==> config.mk <==
export PLATFORM = ihp-sg13g2
export DESIGN_NAME = mac_gated_row_flat
export DESIGN_NICKNAME = d
export VERILOG_FILES = /design/src/rtl/mac_gated_row_if.sv /design/src/rtl/mac_gated_row.sv /design/src/flat_wrapper.sv
export SDC_FILE = /design/constraint.sdc
export NUM_CORES = 2
export LEC_CHECK = 0
export ABC_AREA = 0
export ABC_CLOCK_PERIOD_IN_PS = 6100
export BUFFER_PORTS_ARGS = -buffer_cell sg13g2_buf_2
export CORE_UTILIZATION = 30
export CTS_BUF_LIST = sg13g2_buf_16
export CTS_CLUSTER_SIZE = 4
export DETAILED_ROUTE_END_ITERATION = 10
export GPL_TIMING_DRIVEN = 0
export MAX_ROUTING_LAYER = Metal4
export PLACE_DENSITY = 0.44
export SYNTH_ARGS = -nofsm -noshare
export SYNTH_HDL_FRONTEND = slang
export SYNTH_SLANG_ARGS = --single-unit
==> constraint.sdc <==
create_clock -name clk -period 6.1 [get_ports clk]
set_input_delay 0.305 -clock clk [delete_from_list [all_inputs] [get_ports clk]]
set_output_delay 0.305 -clock clk [all_outputs]
set_load 0.1 [all_outputs]
==> src/rtl/mac_gated_row_if.sv <==
// Request/response bundle between the upstream input pipeline and mac_gated_row.
interface mac_gated_row_if;
  logic [63:0] in_in;         // eight byte lanes: weights on load, activations on execute
  logic [1:0]  inst_in;       // [1] execute, [0] load
  logic [7:0]  q_zero_in;     // per-lane activation-is-zero flag
  logic [23:0] psum_out;      // signed accumulated partial sum
  logic        psum_valid;    // one-cycle pulse when psum_out updates
  logic [3:0]  lanes_active;  // enabled lanes of the last accepted execute
  logic [15:0] gated_cnt;     // saturating count of skipped lane-cycles
  logic        err;           // sticky protocol error

  modport master (
    output in_in, inst_in, q_zero_in,
    input  psum_out, psum_valid, lanes_active, gated_cnt, err
  );

  modport slave (
    input  in_in, inst_in, q_zero_in,
    output psum_out, psum_valid, lanes_active, gated_cnt, err
  );
endinterface

==> src/rtl/mac_gated_row.sv <==
// Eight-lane zero-gated MAC row: per-lane weight/product registers plus a
// two-stage reduce/accumulate pipeline under a three-state control FSM.

// One lane: holds a signed weight, its zero flag, and the stage-1 product.
module mac_gated_row_lane (
  input  logic               clk,
  input  logic               rst,
  input  logic               i_load,   // latch i_data as the weight
  input  logic               i_exec,   // accepted execute this edge
  input  logic [7:0]         i_data,
  input  logic               i_qz,     // activation flagged zero upstream
  output logic               o_en,     // lane participates in this execute
  output logic signed [16:0] o_pm      // masked stage-1 product
);
  logic signed [7:0]  r_w;
  logic               r_wz;
  logic signed [16:0] r_p;
  logic               r_m;
  logic signed [16:0] w_a;
  logic signed [16:0] w_b;
  logic signed [16:0] w_prod;

  // Unsigned activation times signed weight; 17 bits holds every result.
  assign w_a    = {9'b0, i_data};
  assign w_b    = {{9{r_w[7]}}, r_w};
  assign w_prod = w_a * w_b;

  // Upstream zero flag is trusted over the actual byte value.
  assign o_en = !i_qz && !r_wz;

  // Weight and its zero flag, captured on load.
  always_ff @(posedge clk or posedge rst) begin
    if (rst) begin
      r_w  <= '0;
      r_wz <= 1'b0;
    end else if (i_load) begin
      r_w  <= i_data;
      r_wz <= (i_data == 8'h00);
    end
  end

  // Product only toggles for enabled lanes; disabled lanes hold and get masked.
  always_ff @(posedge clk or posedge rst) begin
    if (rst) begin
      r_p <= '0;
      r_m <= 1'b0;
    end else if (i_exec) begin
      r_m <= o_en;
      if (o_en) r_p <= w_prod;
    end
  end

  assign o_pm = r_m ? r_p : '0;
endmodule

// Row top: control FSM, lane array, reduction and accumulator.
module mac_gated_row (
  input  logic            clk,
  input  logic            reset,
  mac_gated_row_if.slave  bus
);
  localparam int NUM_LANES = 8;
  localparam int VEC_W     = 8;
  localparam int PROD_W    = 17;
  localparam int SUM_W     = 20;
  localparam int PSUM_W    = 24;

  typedef enum logic [1:0] {S_EMPTY, S_READY, S_ACC} state_t;

  state_t r_state;
  state_t w_state_nxt;

  logic w_load;       // load accepted (2'b11 is execute-only)
  logic w_exec_ok;    // execute accepted (weights present)
  logic w_first;      // execute opens a fresh accumulation
  logic w_err_set;    // protocol violation this cycle

  logic [NUM_LANES-1:0]             w_en;
  logic [NUM_LANES-1:0][PROD_W-1:0] w_pm;
  logic [3:0]                       w_cnt;
  logic signed [SUM_W-1:0]          w_sum;
  logic [16:0]                      w_gated_nxt;

  logic [1:0]        r_vld_pipe;   // [0] products registered, [1] psum_valid
  logic              r_first;      // first-since-load flag riding with stage 1
  logic [PSUM_W-1:0] r_psum;
  logic [3:0]        r_lanes;
  logic [15:0]       r_gated;
  logic              r_err;

  // FSM state register.
  always_ff @(posedge clk or posedge reset) begin
    if (reset) r_state <= S_EMPTY;
    else       r_state <= w_state_nxt;
  end

  // FSM next state: load always re-arms, first execute opens accumulation.
  always_comb begin
    w_state_nxt = r_state;
    case (r_state)
      S_EMPTY: if (w_load) w_state_nxt = S_READY;
      S_READY: if (w_load) w_state_nxt = S_READY;
               else if (w_exec_ok) w_state_nxt = S_ACC;
      S_ACC:   if (w_load) w_state_nxt = S_READY;
      default: w_state_nxt = S_EMPTY;
    endcase
  end

  // FSM outputs: instruction decode qualified by state.
  always_comb begin
    w_load    = (bus.inst_in == 2'b01);
    w_exec_ok = bus.inst_in[1] && (r_state != S_EMPTY);
    w_first   = (r_state == S_READY);
    w_err_set = (bus.inst_in == 2'b11) || (bus.inst_in[1] && (r_state == S_EMPTY));
  end

  for (genvar g = 0; g < NUM_LANES; g++) begin : g_lane
    mac_gated_row_lane u_lane (
      .clk    (clk),
      .rst    (reset),
      .i_load (w_load),
      .i_exec (w_exec_ok),
      .i_data (bus.in_in[VEC_W*g +: VEC_W]),
      .i_qz   (bus.q_zero_in[g]),
      .o_en   (w_en[g]),
      .o_pm   (w_pm[g])
    );
  end

  // Count of lanes enabled for the execute on the bus.
  always_comb begin
    w_cnt = '0;
    for (int i = 0; i < NUM_LANES; i++) w_cnt = w_cnt + {3'b0, w_en[i]};
  end

  // Reduction of masked stage-1 products, sign-extended to 20 bits.
  always_comb begin
    w_sum = '0;
    for (int i = 0; i < NUM_LANES; i++)
      w_sum = w_sum + {{(SUM_W-PROD_W){w_pm[i][PROD_W-1]}}, w_pm[i]};
  end

  assign w_gated_nxt = {1'b0, r_gated} + {13'b0, 4'd8 - w_cnt};

  // Stage 1 bookkeeping: valid shift, first flag, lane stats, gating count.
  always_ff @(posedge clk or posedge reset) begin
    if (reset) begin
      r_vld_pipe <= '0;
      r_first    <= 1'b0;
      r_lanes    <= '0;
      r_gated    <= '0;
    end else begin
      r_vld_pipe <= {r_vld_pipe[0], w_exec_ok};
      if (w_exec_ok) begin
        r_first <= w_first;
        r_lanes <= w_cnt;
        r_gated <= w_gated_nxt[16] ? 16'hFFFF : w_gated_nxt[15:0];
      end
    end
  end

  // Stage 2: restart or accumulate with plain 24-bit wraparound.
  always_ff @(posedge clk or posedge reset) begin
    if (reset) begin
      r_psum <= '0;
    end else if (r_vld_pipe[0]) begin
      if (r_first) r_psum <= {{(PSUM_W-SUM_W){w_sum[SUM_W-1]}}, w_sum};
      else         r_psum <= r_psum + {{(PSUM_W-SUM_W){w_sum[SUM_W-1]}}, w_sum};
    end
  end

  // Sticky protocol error.
  always_ff @(posedge clk or posedge reset) begin
    if (reset)          r_err <= 1'b0;
    else if (w_err_set) r_err <= 1'b1;
  end

  assign bus.psum_out     = r_psum;
  assign bus.psum_valid   = r_vld_pipe[1];
  assign bus.lanes_active = r_lanes;
  assign bus.gated_cnt    = r_gated;
  assign bus.err          = r_err;
endmodule
==> src/flat_wrapper.sv <==
// flat-port wrapper written by rule: the top's interface ports become plain ports
module mac_gated_row_flat 
  (clk, reset, bus_in_in, bus_inst_in, bus_q_zero_in, bus_psum_out, bus_psum_valid, bus_lanes_active, bus_gated_cnt, bus_err);
  mac_gated_row_if bus_i ();
  input  logic clk;
  input  logic reset;
  input wire logic [$bits(bus_i.in_in)-1:0] bus_in_in;
  input wire logic [$bits(bus_i.inst_in)-1:0] bus_inst_in;
  input wire logic [$bits(bus_i.q_zero_in)-1:0] bus_q_zero_in;
  output wire logic [$bits(bus_i.psum_out)-1:0] bus_psum_out;
  output wire logic [$bits(bus_i.psum_valid)-1:0] bus_psum_valid;
  output wire logic [$bits(bus_i.lanes_active)-1:0] bus_lanes_active;
  output wire logic [$bits(bus_i.gated_cnt)-1:0] bus_gated_cnt;
  output wire logic [$bits(bus_i.err)-1:0] bus_err;
  assign bus_i.in_in = bus_in_in;
  assign bus_i.inst_in = bus_inst_in;
  assign bus_i.q_zero_in = bus_q_zero_in;
  assign bus_psum_out = bus_i.psum_out;
  assign bus_psum_valid = bus_i.psum_valid;
  assign bus_lanes_active = bus_i.lanes_active;
  assign bus_gated_cnt = bus_i.gated_cnt;
  assign bus_err = bus_i.err;
  mac_gated_row u_core (.clk(clk), .reset(reset), .bus(bus_i));
endmodule
---- Yosys cells after proc, flatten, opt, wreduce, memory -nomap -nowiden ----
Index checks and enable logic that the tools add are counted.
word-level totals
  register bits ........................... 266
  bits in latches ......................... 0
  bits in writable memories ............... 0
  ROM bits ................................ 0
  bits of input ports ..................... 76
  output and inout port bits .............. 46
  logic and storage cells ................. 131
  memories kept ........................... 0
cells by class
  add/sub/neg operators ................... 17
  $mul .................................... 8
  div/mod/pow operators ................... 0
  order comparisons ....................... 0
  equal/unequal tests ..................... 6
  shift-type cells ........................ 0
  multiplexer cells ....................... 14
  bitwise logic cells ..................... 0
  reductions and logical operators ........ 47
operators by type and width
  cell                                                                     number
  9-bit by 8-bit multiplier with 17-bit output                             8
  17-bit 2-to-1 mux                                                        8
  20-bit adder                                                             6
  8-bit logical NOT                                                        8
  24-bit adder                                                             1
  4-bit by 1-bit adder with 4-bit output                                   6
  24-bit 2-to-1 mux                                                        1
  17-bit by 17-bit adder with 18-bit output                                1
  2-bit AND reduction                                                      9
  16-bit by 4-bit adder with 17-bit output                                 1
  1-bit logical NOT                                                        16
  16-bit 2-to-1 mux                                                        1
  1-bit logical AND                                                        10
  2-bit 2-to-1 mux                                                         3
  2-bit by 1-bit equality test with 1-bit output, second input constant    2
  2-bit equality test, second input constant                               2
  2-bit case mux with 2 select lines                                       1
  4-bit subtractor, first input constant                                   1
  3-bit by 2-bit inequality test with 1-bit output, second input constant  1
  1-bit by 1-bit adder with 2-bit output                                   1
  2-bit logical NOT                                                        1
  2-bit by 1-bit inequality test with 1-bit output, second input constant  1
  2-bit nonzero test                                                       1
  2-bit OR reduction                                                       1
  1-bit logical OR                                                         1

---- Logic depth before layout (Yosys ltp) ----
  depth after elaboration ................. 12
  depth in mapped cells ................... 37
  depth with buffers taken out ............ 25

---- Hierarchy ----
From an unflattened synthesis, not the netlist that was laid out.
unflattened totals
  cell total of the unflattened synthesis .. 6436
  area total of the unflattened synthesis .. 75898.0 um^2
modules (own cells, without submodules)
  module              instances  cells an instance  area an instance (um^2)  sequential area each (um^2)
  mac_gated_row_lane  8          598                7146.3                   1273.7
  mac_gated_row       1          1652               18727.7                  2449.4

---- Worst setup path before layout ----
Ideal clock, no wire load.
  path kind ............................... register to register
  start point ............................. reg u_core.g_lane[2].u_lane.r_m
  end point ............................... reg u_core.r_psum[23], in the netlist u_core.bus.psum_out[23]
  setup time .............................. 0.122 ns
  arrival time ............................ 4.108 ns
  required time ........................... 5.978 ns
  setup slack ............................. 1.870 ns
  cell stages (with the launch flop) ...... 34
  period minus slack after synthesis ...... 4.230 ns
  cells stage by stage .................... dfrbpq_1 buf_16 nand2_1 xor2_1 xor2_1 xnor2_1 mux2_1 o21ai_1 xnor2_1 xnor2_1 a22oi_1 or3_1 buf_4 a221oi_1 buf_2 o21ai_1 a221oi_1 buf_2 nor3_2 a221oi_1 buf_4 mux2_1 a22oi_1 nand3b_1 xor2_1 buf_4 a221oi_1 a21oi_1 nand4_1 buf_2 buf_8 or4_1 nor3_1 nor4_1
between the ends
  longest elaborated chain between the ends .. 9
RTL lines
  element                       line                  RTL
  start, declared               mac_gated_row.sv:18   logic r_m;
  start signal, assigned        mac_gated_row.sv:48   r_m <= o_en;
  17-bit 2-to-1 mux *           mac_gated_row.sv:53   assign o_pm = r_m ? r_p : '0;
  20-bit adder * (6 in series)  mac_gated_row.sv:140  w_sum = w_sum + {{(SUM_W-PROD_W){w_pm[i][PROD_W-1]}}, w_pm[i]};
  24-bit adder                  mac_gated_row.sv:168  else r_psum <= r_psum + {{(PSUM_W-SUM_W){w_sum[SUM_W-1]}}, w_sum};
  24-bit 2-to-1 mux *           mac_gated_row.sv:167  if (r_first) r_psum <= {{(PSUM_W-SUM_W){w_sum[SUM_W-1]}}, w_sum};
  end signal, assigned          mac_gated_row.sv:167
  end signal, assigned          mac_gated_row.sv:168
  end, declared                 mac_gated_row.sv:86   logic [PSUM_W-1:0] r_psum;
Every way passes the cells marked *; elsewhere a longest branch is shown, timed or not.
A chain may end at the register's enable or synchronous reset.

---- Worst setup path after layout ----
  start point ............................. reg u_core.g_lane[6].u_lane.r_m
  end point ............................... reg u_core.r_psum[20], in the netlist u_core.bus.psum_out[20]
between the ends
  longest elaborated chain between the ends .. 5
RTL lines
  element                       line
  start, declared               mac_gated_row.sv:18
  start signal, assigned        mac_gated_row.sv:48
  17-bit 2-to-1 mux *           mac_gated_row.sv:53
  20-bit adder * (2 in series)  mac_gated_row.sv:140
  24-bit adder                  mac_gated_row.sv:168
  24-bit 2-to-1 mux *           mac_gated_row.sv:167
Marks and branches as above.

==> qor.yml <==
crit_slowest_cell: "o21ai_1"
gr-total-overflow: 0
synth_cells: 5807
arrival_ps: 5490
core_area_mm2: 0.218
max_stage_delay_ps: 250
clk_pin_slew_worst_paths_ps: 20
cp-end-kind: "register"
fin_area_mm2: 0.0730
track_usage: 0.121
crit_path_max_fanout: 8
dp_slack_ps: 819
ios: 122
grt_max_degree: 17
postCtsHoldBufs: 0
violations: "fanout limit"
hold_viol_final: 0
crit_required_ps: 6300
root_buffer: "buf_16"
post_cts_resized: 0
final_nets: 6302
avgSynthCellArea_um2: 11.4
fp.dieArea_mm2: 0.254
cts_buffer_depth: 3
timing.critical_path.from: "u_core.g_lane[6].u_lane.r_m$_DFFE_PP0P_"
routedWlPerCell_um: 28.2
layout_setup_ws_ps: 812
setup_viol: 0
initial_core_util: 0.303
p_per_area_mw_per_mm2: 286
rsz0062_at_grt: "false"
drv_cap: 0
numCtsBuffers: 82
startpoint_type: "register"
area_growth_pct: 10.5
ys_ff_latch: 258
postCtsSetupBuffers: 0
wirelength_um: 176000
place_area_mm2: 0.0686
clock_sinks: 258
relSlewSlack: 0.766
taps: 0
p_leak_nw: 9310
worstMarginPinSlew_ps: 588
synth_warnings: 1
fin_crit_sh: 0.867
drv_slew: 0
final_util: 0.335
first_global_vias: 37900
endpoint: "u_core.bus.psum_out[20]$_DFFE_PP0P_"
drt.antenna.violating_nets: 0
drt_iter0_drc: 1928
reg2reg_setup_slack_ps: 810
status: "finished, violations left"
port_buffers: 55
metal3_length_um: 81700
rows: 123
via_count: 37900
placed_cells: 6142
dieWidth_um: 504
period_needed_ps: 5290
ys_seq_area_frac: 0.191
path_class: "reg -> reg"
syn-num-nets: 5883
antenna-diode-count: 0
viasPerCell: 6.07
cts_tree: "built"
r2r_cells: 36
ir_worst_vdd_mv: 15.8
route.detailed.drc: 0
reg2reg_to: "u_core.bus.psum_out[20]$_DFFE_PP0P_"
power.total_w: 0.0209
r2r_start: "u_core.g_lane[6].u_lane.r_m$_DFFE_PP0P_"
ys.flop_type: "dfrbpq_1"
first_pass_iters: 5
ys_types: 37
antenna_found_initial: 1
drive_gt1_frac: 0.0377
grt_pass1_wl_um: 263000
stdcell_count: 6240
drv_fanout: 1
skew_ps: 15.8
fmax_ghz: 0.189
metal2Wirelength_um: 89700
syn_area_mm2: 0.0660
clk_latency_ps: 350
gp_congestion: 0.576
metal4_length_um: 4620
hpwl_um: 145000
cts-htree-levels: 4
holdCritPathClass: "reg -> reg"
die-height_um: 504
## flip-flops by register name, summed over array words and instances (netlist names), 2 cells and up
name,flops
u_core.g_lane.u_lane.r_p,128
u_core.g_lane.u_lane.r_w,64
u_core.bus.psum_out,24
u_core.bus.gated_cnt,16
u_core.g_lane.u_lane.r_m,8
u_core.g_lane.u_lane.r_wz,8
u_core.bus.lanes_active,4
u_core.r_state,2
u_core.r_vld_pipe,2
## layout by cell type (no fill, tap or decap), types with 98 or more instances in the layout
cell type,n
buf_2,102
mux2_1,98
xnor2_1,652
a21o_1,102
nor2_1,396
a22oi_1,155
nand2_1,1071
xor2_1,271
buf_1,804
a21oi_1,299
dfrbpq_1,258
nand3_1,104
inv_1,226
and2_1,191
o21ai_1,712
nand2b_1,184
buf_16,98
or2_1,134
## worst min-delay path by stage
stage | depth (start not counted) | start | endpoint | slack (ps)
floorplan | 0 | u_core.r_vld_pipe[0]$_DFF_PP0_ | u_core.r_vld_pipe[1]$_DFF_PP0_ | 200
global placement | 0 | u_core.r_vld_pipe[0]$_DFF_PP0_ | u_core.r_vld_pipe[1]$_DFF_PP0_ | 250
detailed placement | 0 | u_core.r_vld_pipe[0]$_DFF_PP0_ | u_core.r_vld_pipe[1]$_DFF_PP0_ | 240
CTS | 2 | bus_inst_in[0] | u_core.r_state[1]$_DFFE_PP0P_ | 160
global route | 2 | bus_inst_in[0] | u_core.r_state[1]$_DFFE_PP0P_ | 180
finish | 0 | u_core.r_vld_pipe[0]$_DFF_PP0_ | u_core.r_vld_pipe[1]$_DFF_PP0_ | 240
## critical path: cells and delay by family, from the launching register on
family | cells | cell delay, ps
mux | 1 | 210
simple gates | 10 | 1250
buf+inv | 12 | 1360
flops | 1 | 160
compound gates | 9 | 1400
xor+xnor | 4 | 770
## per-layer routing
layer | vias up | share of wire | global-route usage
Metal1 | 19900 | - | -
Metal2 | 17300 | 0.51 | 0.204
Metal3 | 619 | 0.46 | 0.149
Metal4 | 0 | 0.026 | 0.00128
Metal5 | - | 0 | -
## through the flow
stage | TNS, ps | hold slack (ps)
after global placement | -461440 | 252
after floorplan | 0 | 205
after CTS | 0 | 163
after detailed placement | 0 | 242
after global routing | 0 | 182
final | 0 | 242
## layout make-up
cell class	instances	area, um^2
multi-input combinational	4736	47600
sequential	258	12600
clock buffer	97	4400
fill	15000	145000
inverter	226	1230
timing repair buffer	335	2530
clock inverter	1	7.26
buffer	587	4550
## synth_stat cells (all sizes together), types with 84 or more instances
| cell type | count | area share |
|---|---|---|
| o21ai | 712 | 0.098 |
| nand3 | 104 | 0.014 |
| dfrbpq | 258 | 0.19 |
| nor2 | 398 | 0.044 |
| and2 | 191 | 0.026 |
| inv | 226 | 0.019 |
| xor2 | 271 | 0.060 |
| nand2 | 1077 | 0.12 |
| or2 | 134 | 0.018 |
| nand2b | 184 | 0.025 |
| nor2b | 97 | 0.013 |
| nor3 | 84 | 0.012 |
| mux2 | 98 | 0.027 |
| buf | 587 | 0.069 |
| xnor2 | 652 | 0.14 |
| a21oi | 302 | 0.042 |
| a22oi | 155 | 0.025 |
| a21o | 102 | 0.020 |
## cells by family (layout without fill, tap and decap cells)
logic type,Yosys count,after routing,share of synthesized area
AND/OR/NAND/NOR,2398,2398,0.296
AO/OA/AOI/OAI,1316,1316,0.195
XOR/XNOR,923,923,0.203
buffers and inverters,813,1246,0.0875
flip-flops,258,258,0.191
multiplexers,99,99,0.0275
## power by group
group | total [W] | switching [W] | internal [W]
clock | 0.00319 | 0.000878 | 0.00230
combinational | 0.0144 | 0.00831 | 0.00604
sequential | 0.00335 | 0.000254 | 0.00310
No activity file was read; power rests on OpenSTA's default activity.
